--- src/rtl/vga_timing_if.sv ---
// Raster-side signal bundle of the VGA timing generator: the sampled divided
// clock in, and the sync / blanking / coordinate outputs.
interface vga_timing_if;
   logic       clk_0;
   logic       pix_tick;
   logic       hsync;
   logic       vsync;
   logic       video_on;
   logic [9:0] pixel_x;
   logic [9:0] pixel_y;
   logic       frame_start;

   modport master (
      input  clk_0,
      output pix_tick, hsync, vsync, video_on, pixel_x, pixel_y, frame_start
   );

   modport slave (
      output clk_0,
      input  pix_tick, hsync, vsync, video_on, pixel_x, pixel_y, frame_start
   );
endinterface

--- src/rtl/vga_timing_gen.sv ---
// VGA raster timing: turns rising edges of the sampled clk_0 into pixel ticks
// and advances h/v counters, with sync and blanking decoded in the same cycle.
module vga_timing_gen #(
   parameter int   H_ACTIVE = 640,
   parameter int   H_FP     = 16,
   parameter int   H_SYNC   = 96,
   parameter int   H_BP     = 48,
   parameter int   V_ACTIVE = 480,
   parameter int   V_FP     = 10,
   parameter int   V_SYNC   = 2,
   parameter int   V_BP     = 33,
   parameter logic SYNC_POL = 1'b0
) (
   input  logic         clk,
   input  logic         rst_n,
   vga_timing_if.master vga
);

   localparam int H_TOTAL = H_ACTIVE + H_FP + H_SYNC + H_BP;
   localparam int V_TOTAL = V_ACTIVE + V_FP + V_SYNC + V_BP;

   localparam logic [9:0] H_LAST = 10'(H_TOTAL - 1);
   localparam logic [9:0] V_LAST = 10'(V_TOTAL - 1);
   localparam logic [9:0] H_ACT  = 10'(H_ACTIVE);
   localparam logic [9:0] V_ACT  = 10'(V_ACTIVE);
   localparam logic [9:0] HS_LO  = 10'(H_ACTIVE + H_FP);
   localparam logic [9:0] HS_HI  = 10'(H_ACTIVE + H_FP + H_SYNC - 1);
   localparam logic [9:0] VS_LO  = 10'(V_ACTIVE + V_FP);
   localparam logic [9:0] VS_HI  = 10'(V_ACTIVE + V_FP + V_SYNC - 1);

   function automatic logic sync_level(input logic [9:0] cnt,
                                       input logic [9:0] lo,
                                       input logic [9:0] hi);
      return (cnt >= lo && cnt <= hi) ? SYNC_POL : ~SYNC_POL;
   endfunction

   logic       s1, s2, s3;
   logic       vld_p0;
   logic [9:0] h_cnt, v_cnt;
   logic [9:0] h_nxt, v_nxt;
   logic       h_wrap, frame_wrap;
   logic       hsync_q, vsync_q, video_on_q, frame_start_q;

   always_comb begin
      h_wrap     = (h_cnt == H_LAST);
      frame_wrap = h_wrap && (v_cnt == V_LAST);
      h_nxt      = h_cnt + 10'd1;
      v_nxt      = v_cnt;
      if (h_wrap) begin
         h_nxt = '0;
         v_nxt = (v_cnt == V_LAST) ? 10'd0 : v_cnt + 10'd1;
      end
   end

   always_ff @(posedge clk or negedge rst_n) begin
      if (!rst_n) begin
         s1            <= 1'b0;
         s2            <= 1'b0;
         s3            <= 1'b0;
         vld_p0        <= 1'b0;
         h_cnt         <= '0;
         v_cnt         <= '0;
         hsync_q       <= ~SYNC_POL;
         vsync_q       <= ~SYNC_POL;
         video_on_q    <= 1'b0;
         frame_start_q <= 1'b0;
      end else begin
         // stage p0: synchronise clk_0 and detect its rising edge
         s1     <= vga.clk_0;
         s2     <= s1;
         s3     <= s2;
         vld_p0 <= s2 & ~s3;

         // stage p1: advance raster; decode from next counts so outputs align
         frame_start_q <= vld_p0 & frame_wrap;
         if (vld_p0) begin
            h_cnt      <= h_nxt;
            v_cnt      <= v_nxt;
            hsync_q    <= sync_level(h_nxt, HS_LO, HS_HI);
            vsync_q    <= sync_level(v_nxt, VS_LO, VS_HI);
            video_on_q <= (h_nxt < H_ACT) && (v_nxt < V_ACT);
         end
      end
   end

   assign vga.pix_tick    = vld_p0;
   assign vga.pixel_x     = h_cnt;
   assign vga.pixel_y     = v_cnt;
   assign vga.hsync       = hsync_q;
   assign vga.vsync       = vsync_q;
   assign vga.video_on    = video_on_q;
   assign vga.frame_start = frame_start_q;

endmodule

--- src/flat_wrapper.sv ---
// flat-port wrapper written by rule: the top's interface ports become plain ports
module vga_timing_gen_flat 
#(
   parameter int   H_ACTIVE = 640,
   parameter int   H_FP     = 16,
   parameter int   H_SYNC   = 96,
   parameter int   H_BP     = 48,
   parameter int   V_ACTIVE = 480,
   parameter int   V_FP     = 10,
   parameter int   V_SYNC   = 2,
   parameter int   V_BP     = 33,
   parameter logic SYNC_POL = 1'b0
)
  (clk, rst_n, vga_clk_0, vga_pix_tick, vga_hsync, vga_vsync, vga_video_on, vga_pixel_x, vga_pixel_y, vga_frame_start);
  vga_timing_if vga_i ();
  input  logic clk;
  input  logic rst_n;
  input wire logic [$bits(vga_i.clk_0)-1:0] vga_clk_0;
  output wire logic [$bits(vga_i.pix_tick)-1:0] vga_pix_tick;
  output wire logic [$bits(vga_i.hsync)-1:0] vga_hsync;
  output wire logic [$bits(vga_i.vsync)-1:0] vga_vsync;
  output wire logic [$bits(vga_i.video_on)-1:0] vga_video_on;
  output wire logic [$bits(vga_i.pixel_x)-1:0] vga_pixel_x;
  output wire logic [$bits(vga_i.pixel_y)-1:0] vga_pixel_y;
  output wire logic [$bits(vga_i.frame_start)-1:0] vga_frame_start;
  assign vga_i.clk_0 = vga_clk_0;
  assign vga_pix_tick = vga_i.pix_tick;
  assign vga_hsync = vga_i.hsync;
  assign vga_vsync = vga_i.vsync;
  assign vga_video_on = vga_i.video_on;
  assign vga_pixel_x = vga_i.pixel_x;
  assign vga_pixel_y = vga_i.pixel_y;
  assign vga_frame_start = vga_i.frame_start;
  vga_timing_gen #(.H_ACTIVE(H_ACTIVE), .H_FP(H_FP), .H_SYNC(H_SYNC), .H_BP(H_BP), .V_ACTIVE(V_ACTIVE), .V_FP(V_FP), .V_SYNC(V_SYNC), .V_BP(V_BP), .SYNC_POL(SYNC_POL)) u_core (.clk(clk), .rst_n(rst_n), .vga(vga_i));
endmodule
--- config.mk ---
export PLATFORM = ihp-sg13g2
export DESIGN_NAME = vga_timing_gen_flat
export DESIGN_NICKNAME = d
export VERILOG_FILES = /design/src/rtl/vga_timing_if.sv /design/src/rtl/vga_timing_gen.sv /design/src/flat_wrapper.sv
export SDC_FILE = /design/constraint.sdc
export NUM_CORES = 1
export LEC_CHECK = 0
export BUFFER_PORTS_ARGS = -buffer_cell sg13g2_buf_1
export CAP_MARGIN = 20
export CORE_UTILIZATION = 45
export DETAILED_ROUTE_END_ITERATION = 6
export GPL_ROUTABILITY_DRIVEN = 0
export GPL_TIMING_DRIVEN = 0
export PLACE_DENSITY = 0.75
export SLEW_MARGIN = 20
export SYNTH_ARGS = -nofsm -noshare
export SYNTH_HDL_FRONTEND = slang
export SYNTH_SLANG_ARGS = --single-unit
export TNS_END_PERCENT = 100
--- constraint.sdc ---
create_clock -name clk -period 2.81 [get_ports clk]
set_input_delay 0.843 -clock clk [delete_from_list [all_inputs] [get_ports clk]]
set_output_delay 0.843 -clock clk [all_outputs]
set_load 0.01 [all_outputs]
==> results of run 1 <==
==> power by group <==
group / internal (mW) / switching [mW]
registers: 0.591 / 0.0365
logic: 0.0376 / 0.0468
clock network: 0.0657 / 0.0755
==> synthesized netlist by cell type, types with 2 or more instances <==
master	instances	area (µm²)
dfrbpq_1	28	1370
inv_1	9	49.0
xor2_1	5	72.6
nor3_1	4	36.3
and2_1	3	27.2
xnor2_1	9	131
or2_1	4	36.3
buf_2	4	36.3
or4_1	3	43.5
a221oi_1	2	29.0
nor2b_1	4	36.3
nand3_1	9	81.6
nand2_1	11	79.8
o21ai_1	13	118
mux2_1	2	36.3
nor2_1	5	36.3
a21o_1	4	50.8
nand4_1	4	43.5
or3_1	2	25.4
a22oi_1	2	21.7
and4_1	2	29.0
nor4_1	4	43.5
==> final timing paths <==
path | startpoint | to | slack, ps | cells past startpoint
max | u_core.vga.pixel_x[4]$_DFFE_PN0P_ | u_core.vga.vsync$_DFFE_PN1P_ | 1250 | 8
max in group asynchronous | rst_n | u_core.vga.pix_tick$_DFF_PN0_ | 1400 | 3
min | u_core.s1$_DFF_PN0_ | u_core.s2$_DFF_PN0_ | 210 | 0
max reg2reg | u_core.vga.pixel_x[4]$_DFFE_PN0P_ | u_core.vga.vsync$_DFFE_PN1P_ | 1250 | 8
min reg2reg | u_core.s1$_DFF_PN0_ | u_core.s2$_DFF_PN0_ | 210 | 0
min in group asynchronous | rst_n | u_core.vga.pixel_y[1]$_DFFE_PN0P_ | 1040 | 2
==> critical path: cells and delay by family (launching register included) <==
kind | cells | cell delay [ps]
buffers and inverters | 2 | 220
DFF | 1 | 250
muxes | 1 | 120
and+or+nand+nor | 5 | 860
==> metal layers <==
layer	track usage, %	share of wire [%]	vias to the layer above
Metal5	0	0	-
Metal4	0	3.9	0
Metal3	7.75	41	30
Metal2	15.1	55	515
Metal1	-	-	595
==> cells by family after synthesis <==
kind of cell / synth area share, %
XOR/XNOR: 8.07
multiplexers: 1.44
AO/OA/AOI/OAI: 9.08
buffers and inverters: 3.67
flip-flops: 54.5
AND/OR/NAND/NOR: 23.3
==> registers in the layout, summed over array words and instances, names as in the netlist <==
| signal | cells |
|---|---|
| u_core.vga.pixel_y | 10 |
| u_core.s2 | 1 |
| u_core.s3 | 1 |
| u_core.s1 | 1 |
| u_core.vga.frame_start | 1 |
| u_core.vga.vsync | 1 |
| u_core.vga.video_on | 1 |
| u_core.vga.hsync | 1 |
| u_core.vga.pixel_x | 10 |
| u_core.vga.pix_tick | 1 |
==> layout make-up <==
class | count | area [µm²] | area share, %
multi-input cells | 98 | 1050 | 37.1
inverters | 9 | 49.0 | 1.73
flip-flops and latches | 28 | 1370 | 48.3
clock buffers | 5 | 72.6 | 2.56
plain buffers | 5 | 43.5 | 1.53
repair buffers | 34 | 247 | 8.70
==> reports/qor.csv, run 1 <==
stage;metric;value;unit
pwr;Power Density;301;nW/µm²
finish;Fillers;306;
logic_synthesis;Yosys cell types;29;
route;DR iter-0 viols;85;
clocking;clock buffer depth;2;
route;Vias per Instance;6.37;
route;Metal3 Routed Length;1790;µm
route;via count;1140;
sta;clk_skew;3.02;ps
floorplanning;Die H;110;µm
grt;largest net degree at the start of global routing;9;
finish;commonest non-fill, non-tap cell in the layout;buf_1;
clocking;Post-CTS Setup Repair Bufs;0;
logic_synthesis;#FFs+latches synth;28;
logic_synthesis;ys flop type;dfrbpq_1;
sta;Max Freq;640;MHz
finish;Core Util, Final;53.1;%
finish;ANT cells;0;
setup_path;CP dominant cell by count;or4_1;
finish;P&R area growth vs syn;12.7;%
clocking;hold_buf cts;0;
finish;Post-Layout Cell Count;179;
place;Area after DPL;2770;µm²
route;ANT nets after route;0;
finish;fraction of final layout cells sized beyond drive strength 1;6.15;%
floorplanning;initial core utilization;47.1;%
clocking;H-Tree Depth;2;
grt;vias in the first global route;1137;
grt;first-pass GRT wire length;7290;µm
route;drc violations;0;
sta;max-fanout violation count;0;
floorplanning;tapcell count;0;
min_path;hold crit path type;flop to flop;
setup_path;Startpoint Class;flop;
sta;measured slew at the worst slew-check pin;323;ps
logic_synthesis;Post-Syn Area;2520;µm²
sta;final hold viol count;0;
route;WL/cell;24.1;µm
finish;design area;2840;µm²
place;DP Cell Count;174;
flow_run;Max Cap Viol;0;
outcome;status;completed;
finish;most frequent cells in the layout;buf_1 (35), dfrbpq_1 (28), o21ai_1 (13);
floorplanning;Core Region;5340;µm²
sta;final setup margin;1250;ps
floorplanning;DIE AREA;12100;µm²
logic_synthesis;sequential area share after synthesis;54.5;%
sta;Final Slew Violations;0;
clocking;Clock Latency Late Sink;190;ps
sta;Setup TNS;0;ps
logic_synthesis;synthesized area per cell;18.0;µm²
setup_path;Critical Path Max Stage Delay;280;ps
logic_synthesis;Synth Net Count;143;
clocking;CTS tree;done;
place;dpl ws;1180;ps
finish;nets;184;
clocking;CTS Buf Count;5;
clocking;clock tree sinks;28;
setup_path;Worst Setup End Kind;flop;
grt;global route overflow;0;
pwr;Tot Pwr;853;µW
sta;period utilisation layout;55.6;%
clocking;Worst-path clk slew;40;ps
setup_path;crit path max-delay cell type;or4_1;
sta;Final min period;1560;ps
setup_path;crit path DAT;1640;ps
sta;RSZ-0062 raised after global routing;false;
logic_synthesis;yosys warns;1;
setup_path;maximum fanout along the worst path;8;
setup_path;crit path cell chain;nand3_1 -> buf_2 -> buf_1 -> or4_1 -> or4_1 -> and2_1 -> nor4_2 -> mux2_1;
sta;Hold Slack;211;ps
route;Routed Metal2 length;2360;µm
place;IO buf count;27;
clocking;Root Driver;buf_4;
grt;GRT Total Usage;5.46;%
sta;final setup violation count;0;
floorplanning;IO Pins;28;
setup_path;critical path required time;2890;ps
floorplanning;Rows;19;
pwr;P_leak;167;nW
route;WL final;4310;µm
clocking;Resize count post-CTS;0;
logic_synthesis;Post-Syn Instances;140;
pwr;worst vdd ir;0.00187;V
route;routed length on Metal4;166;µm
place;DP HPWL;3360;µm
sta;Rel. slew slack;87.1;%
grt;initial antenna violation count;0;
setup_path;critical path class;flop to flop;
floorplanning;Die W;110;µm
route;DR pass1 iterations;4;
(Power assumes the default switching activity.)
==> inputs of run 2 (changes only) <==
==> constraint.sdc (replaced) <==
create_clock -name clk -period 1.45 [get_ports clk]
set_input_delay 0.435 -clock clk [delete_from_list [all_inputs] [get_ports clk]]
set_output_delay 0.435 -clock clk [all_outputs]
set_load 0.01 [all_outputs]
==> run 2 against run 1 <==
Net effect:
- clock-buffer cell count is the same
- clock skew grew 1.1 ps
- non-clock buffer count grew 20
- final cell count grew 11%
- cell area grew 6.5%
- highest routed layer unchanged
- worst hold slack lost 1.6 ps
- largest power group unchanged
==> reports/qor.csv, run 2 (synthesized netlist as in run 1, its figures left out) <==
stage;metric;value;unit
floorplanning;DIE AREA;12100;µm²
pwr;Flop pwr share;70.7;%
place;DP Cell Count;174;
setup_path;maximum fanout along the worst path;6;
place;DP HPWL;3360;µm
pwr;worst vdd ir;0.00380;V
sta;Final min period;1430;ps
route;WL final;4690;µm
setup_path;Startpoint Class;flop;
pwr;clock share of power;16.0;%
sta;final hold viol count;0;
finish;commonest non-fill, non-tap cell in the layout;buf_1;
pwr;combinational share of power;13.3;%
grt;vias in the first global route;1150;
sta;clk_skew;4.08;ps
route;DR iter-0 viols;82;
clocking;CTS tree;done;
sta;measured slew at the worst slew-check pin;278;ps
clocking;clock buffer depth;2;
sta;Max Freq;698;MHz
floorplanning;Rows;19;
sta;Setup TNS;0;ps
clocking;Worst-path clk slew;50;ps
min_path;hold crit path type;flop to flop;
floorplanning;Die W;110;µm
grt;global route overflow;0;
place;IO buf count;27;
setup_path;crit path DAT;1510;ps
setup_path;slack of the worst reg-to-reg path;20;ps
grt;initial antenna violation count;0;
finish;P&R area growth vs syn;20.0;%
flow_run;Max Cap Viol;0;
setup_path;worst reg2reg path endpoint;u_core.vga.vsync$_DFFE_PN1P_;
finish;Post-Layout Cell Count;199;
sta;Final Slew Violations;0;
outcome;status;completed;
clocking;clock tree sinks;28;
grt;first-pass GRT wire length;7420;µm
sta;period utilisation layout;98.8;%
clocking;Root Driver;buf_4;
setup_path;worst reg2reg path depth;8;
finish;Core Util, Final;56.6;%
pwr;P_leak;158;nW
floorplanning;tapcell count;0;
grt;GRT Total Usage;5.54;%
clocking;hold_buf cts;0;
finish;fraction of final layout cells sized beyond drive strength 1;9.55;%
pwr;sw frac;19.3;%
route;drc violations;0;
pwr;NetSw;333;µW
min_path;Hold Crit Start;u_core.s1$_DFF_PN0_;
setup_path;critical path required time;1530;ps
finish;most frequent cells in the layout;buf_1 (53), dfrbpq_1 (25), o21ai_1 (13);
finish;nets;204;
finish;Fillers;293;
finish;design area;3020;µm²
floorplanning;Die H;110;µm
route;Vias per Instance;6.21;
floorplanning;Core Region;5340;µm²
sta;final setup violation count;0;
place;Area after DPL;2770;µm²
clocking;H-Tree Depth;2;
route;WL/cell;23.6;µm
route;DR pass1 iterations;4;
sta;max-fanout violation count;0;
grt;largest net degree at the start of global routing;9;
sta;RSZ-0062 raised after global routing;true;
pwr;Power Density;570;nW/µm²
setup_path;RR Startpoint;u_core.vga.pixel_x[2]$_DFFE_PN0P_;
min_path;Hold EP;u_core.s2$_DFF_PN0_;
min_path;hold-critical path depth;0;
pwr;cell-internal power;1.39;mW
setup_path;Worst Setup End Kind;flop;
clocking;CTS Buf Count;5;
floorplanning;initial core utilization;47.1;%
clocking;Clock Latency Late Sink;200;ps
route;ANT nets after route;0;
floorplanning;IO Pins;28;
route;via count;1235;
finish;ANT cells;0;
sta;Rel. slew slack;88.9;%
setup_path;critical path class;flop to flop;
run 2: layout make-up:
| class | count | area (µm²) | share of cell area (%) |
|---|---|---|---|
| Clock buffer | 5 | 72.6 | 2.40 |
| Buffer | 5 | 43.5 | 1.44 |
| Multi-Input combinational cell | 98 | 1070 | 35.4 |
| Inverter | 9 | 49.0 | 1.62 |
| Timing Repair Buffer | 54 | 410 | 13.6 |
| Sequential cell | 28 | 1380 | 45.6 |
run 2: how the worst max path moves through the flow:
stage                                            startpoint                            to  slack (ps)  cells past startpoint
after global placement    u_core.vga.pixel_x[8]$_DFFE_PN0P_  u_core.vga.vsync$_DFFE_PN1P_           8                      6
final                     u_core.vga.pixel_x[2]$_DFFE_PN0P_  u_core.vga.vsync$_DFFE_PN1P_          20                      8
after detailed placement  u_core.vga.pixel_x[4]$_DFFE_PN0P_  u_core.vga.vsync$_DFFE_PN1P_         -90                      8
after floorplan           u_core.vga.pixel_x[8]$_DFFE_PN0P_  u_core.vga.vsync$_DFFE_PN1P_         110                      6
after CTS                 u_core.vga.pixel_y[0]$_DFFE_PN0P_  u_core.vga.vsync$_DFFE_PN1P_          20                      8
after global routing      u_core.vga.pixel_x[8]$_DFFE_PN0P_  u_core.vga.vsync$_DFFE_PN1P_         -40                      6
run 2: power groups by stage:
stage / clock network (mW) / registers [mW] / logic [mW]
3_3_place_gp: 0 / 1.23 / 0.158
5_1_grt: 0.315 / 1.22 / 0.255
6_report: 0.276 / 1.22 / 0.230
3_5_place_dp: 0 / 1.23 / 0.167
2_1_floorplan: 0 / 1.23 / 0.0789
4_1_cts: 0.287 / 1.22 / 0.171
run 2: timing repair:
item,in CTS,in global routing
endpoints found under the setup margin,6,7
setup buffers,5,15
resized for setup,3,7
pin swaps,5,7
run 2: metal layers:
metal	routed length (µm)	track usage (%)	part of all wire [%]	vias to the layer above
Metal1	-	-	-	633
Metal2	2660	15.4	57	564
Metal3	1840	7.78	39	38
Metal4	190	0	4.0	0
Metal5	0	0	0	-
run 2: metrics by stage:
step	total power [mW]	setup slack, ps	hold slack (ps)
6_report	1.72	18.1	209
2_1_floorplan	1.31	107	184
5_1_grt	1.79	-42.7	221
3_5_place_dp	1.40	-94.3	193
3_3_place_gp	1.38	8.12	191
4_1_cts	1.68	15.2	213
run 2: critical path: stages, from the launching register on:
cell      delay (ps)
dfrbpq_2         210
nand3_1           80
buf_2            100
buf_8             80
or4_1            270
or4_1            240
and2_1            90
nor4_2           120
mux2_1           120
==> inputs of run 3 (changes only) <==
--- a/config.mk
+++ b/config.mk
@@ -7,11 +7,11 @@
 export LEC_CHECK = 0
 export BUFFER_PORTS_ARGS = -buffer_cell sg13g2_buf_1
 export CAP_MARGIN = 20
-export CORE_UTILIZATION = 45
+export CORE_UTILIZATION = 37
 export DETAILED_ROUTE_END_ITERATION = 6
 export GPL_ROUTABILITY_DRIVEN = 0
 export GPL_TIMING_DRIVEN = 0
-export PLACE_DENSITY = 0.75
+export PLACE_DENSITY = 0.65
 export SLEW_MARGIN = 20
 export SYNTH_ARGS = -nofsm -noshare
 export SYNTH_HDL_FRONTEND = slang
==> run 3 against run 2 <==
Net effect:
- power shrank 0.79%
- largest cell class unchanged
- largest power group unchanged
- die area increased by 14%
- clock-buffer cell count unchanged
- utilization down 9.8 points
- combinational power is 7% lower
- maximum frequency rose by 1.2%
- first-iteration DRC count shrank 39%
- final cell count grew 2.0%
- sequential cell count stayed put
- routed wire length is 1.5% higher
- clock skew rose by 0.70 ps
- global-route usage decreased by 0.79 points
==> reports/qor.csv, run 3 (synthesized netlist as in run 1, its figures left out) <==
stage;metric;value;unit
grt;initial antenna violation count;0;
flow_run;Max Cap Viol;0;
place;IO buf count;27;
clocking;H-Tree Depth;2;
route;WL final;4760;µm
clocking;clock buffer depth;2;
finish;commonest non-fill, non-tap cell in the layout;buf_1;
clocking;CTS Buf Count;5;
min_path;Hold Crit Start;u_core.s1$_DFF_PN0_;
floorplanning;DIE AREA;13800;µm²
min_path;hold crit path type;flop to flop;
route;via count;1236;
pwr;Power Density;561;nW/µm²
sta;Final min period;1420;ps
finish;most frequent cells in the layout;buf_1 (56), dfrbpq_1 (24), o21ai_1 (13);
setup_path;crit path DAT;1500;ps
finish;nets;208;
clocking;clock tree sinks;28;
sta;Max Freq;707;MHz
pwr;P_leak;228;nW
clocking;Clock Latency Late Sink;200;ps
clocking;Root Driver;buf_4;
finish;design area;3050;µm²
route;Vias per Instance;6.09;
sta;clk_skew;4.78;ps
finish;FF+latch area;1380;µm²
route;WL/cell;23.5;µm
floorplanning;Core Region;6520;µm²
finish;Post-Layout Cell Count;203;
grt;largest net degree at the start of global routing;9;
clocking;CTS tree;done;
floorplanning;Rows;21;
setup_path;critical path required time;1530;ps
sta;measured slew at the worst slew-check pin;276;ps
floorplanning;IO Pins;28;
pwr;Tot Pwr;1.71;mW
place;DP Cell Count;174;
sta;Final Slew Violations;0;
place;DP HPWL;3420;µm
grt;vias in the first global route;1159;
finish;Core Util, Final;46.8;%
setup_path;critical path class;flop to flop;
grt;GRT Total Usage;4.76;%
clocking;hold_buf cts;0;
setup_path;Worst Setup End Kind;flop;
route;DR iter-0 viols;50;
route;DR pass1 iterations;4;
setup_path;Startpoint Class;flop;
route;ANT nets after route;0;
setup_path;Worst Setup SP;u_core.vga.pixel_x[0]$_DFFE_PN0P_;
grt;first-pass GRT wire length;7260;µm
finish;footprint of the multi-input gates;1070;µm²
place;Area after DPL;2770;µm²
grt;global route overflow;0;
outcome;status;completed;
sta;final hold viol count;0;
floorplanning;Die W;118;µm
floorplanning;Die H;118;µm
floorplanning;initial core utilization;38.7;%
sta;max-fanout violation count;0;
finish;Fillers;401;
sta;period utilisation layout;97.6;%
setup_path;maximum fanout along the worst path;8;
pwr;worst vdd ir;0.00298;V
sta;Rel. slew slack;89.0;%
sta;final setup violation count;0;
sta;RSZ-0062 raised after global routing;true;
finish;fraction of final layout cells sized beyond drive strength 1;9.36;%
setup_path;RR Startpoint;u_core.vga.pixel_x[0]$_DFFE_PN0P_;
floorplanning;tapcell count;0;
finish;ANT cells;0;
finish;P&R area growth vs syn;21.1;%
route;drc violations;0;
clocking;Worst-path clk slew;50;ps
## run 3: cell types whose count changed in the layout (fill, tap and decap cells not counted), sizes merged
| cell | delta |
|---|---|
| buf | +4 |
## run 3: metal layers
layer	GRT usage [%]	vias up	routed length, µm	share of wire (%)
Metal2	13.4	564	2670	56
Metal1	-	641	-	-
Metal3	6.43	31	1910	40
Metal4	0.103	0	185	3.9
Metal5	0	-	0	0
## run 3: final timing paths
path | to | slack [ps] | cells past startpoint
min in group asynchronous | u_core.vga.pixel_y[8]$_DFFE_PN0P_ | 650 | 2
max in group asynchronous | u_core.vga.hsync$_DFFE_PN1P_ | 450 | 3
worst min-delay path | u_core.s2$_DFF_PN0_ | 200 | 0
worst max-delay path | u_core.vga.vsync$_DFFE_PN1P_ | 30 | 7
worst min register to register | u_core.s2$_DFF_PN0_ | 200 | 0
worst max register to register | u_core.vga.vsync$_DFFE_PN1P_ | 30 | 7
## run 3: layout make-up
| class | count | share of cell area [%] |
|---|---|---|
| Buffer | 5 | 1.43 |
| Clock buffer | 5 | 2.38 |
| Inverter | 9 | 1.61 |
| Multi-Input combinational cell | 98 | 34.9 |
| Sequential cell | 28 | 45.2 |
| Timing Repair Buffer | 58 | 14.5 |
## run 3: critical path: stages (launching register included)
cell and delay [ps]:
dfrbpq_1 260, nand2_1 170, or4_1 300, buf_1 100, or3_1 120, a22oi_1 150
nor4_2 80, mux2_1 110
## run 3: through the flow
step | setup TNS [ps] | hold WS (ps) | setup WS, ps
floorplan | 0 | 184 | 107
global placement | 0 | 186 | 1.97
detailed placement | -161 | 185 | -64.6
CTS | 0 | 199 | 4.71
global route | -217 | 206 | -66.0
finish | 0 | 197 | 35.0
## run 3: timing repair
item,in CTS,in global routing
endpoints found under the setup margin,4,6
setup buffers,6,18
resized for setup,4,6
pin swaps,4,9
hold endpoints to repair,0,0
## run 3: where the power goes
group / internal (mW) / switching, mW
Combinational: 0.0988 / 0.114
Clock: 0.128 / 0.153
Sequential: 1.15 / 0.0639
Total: 1.38 / 0.331
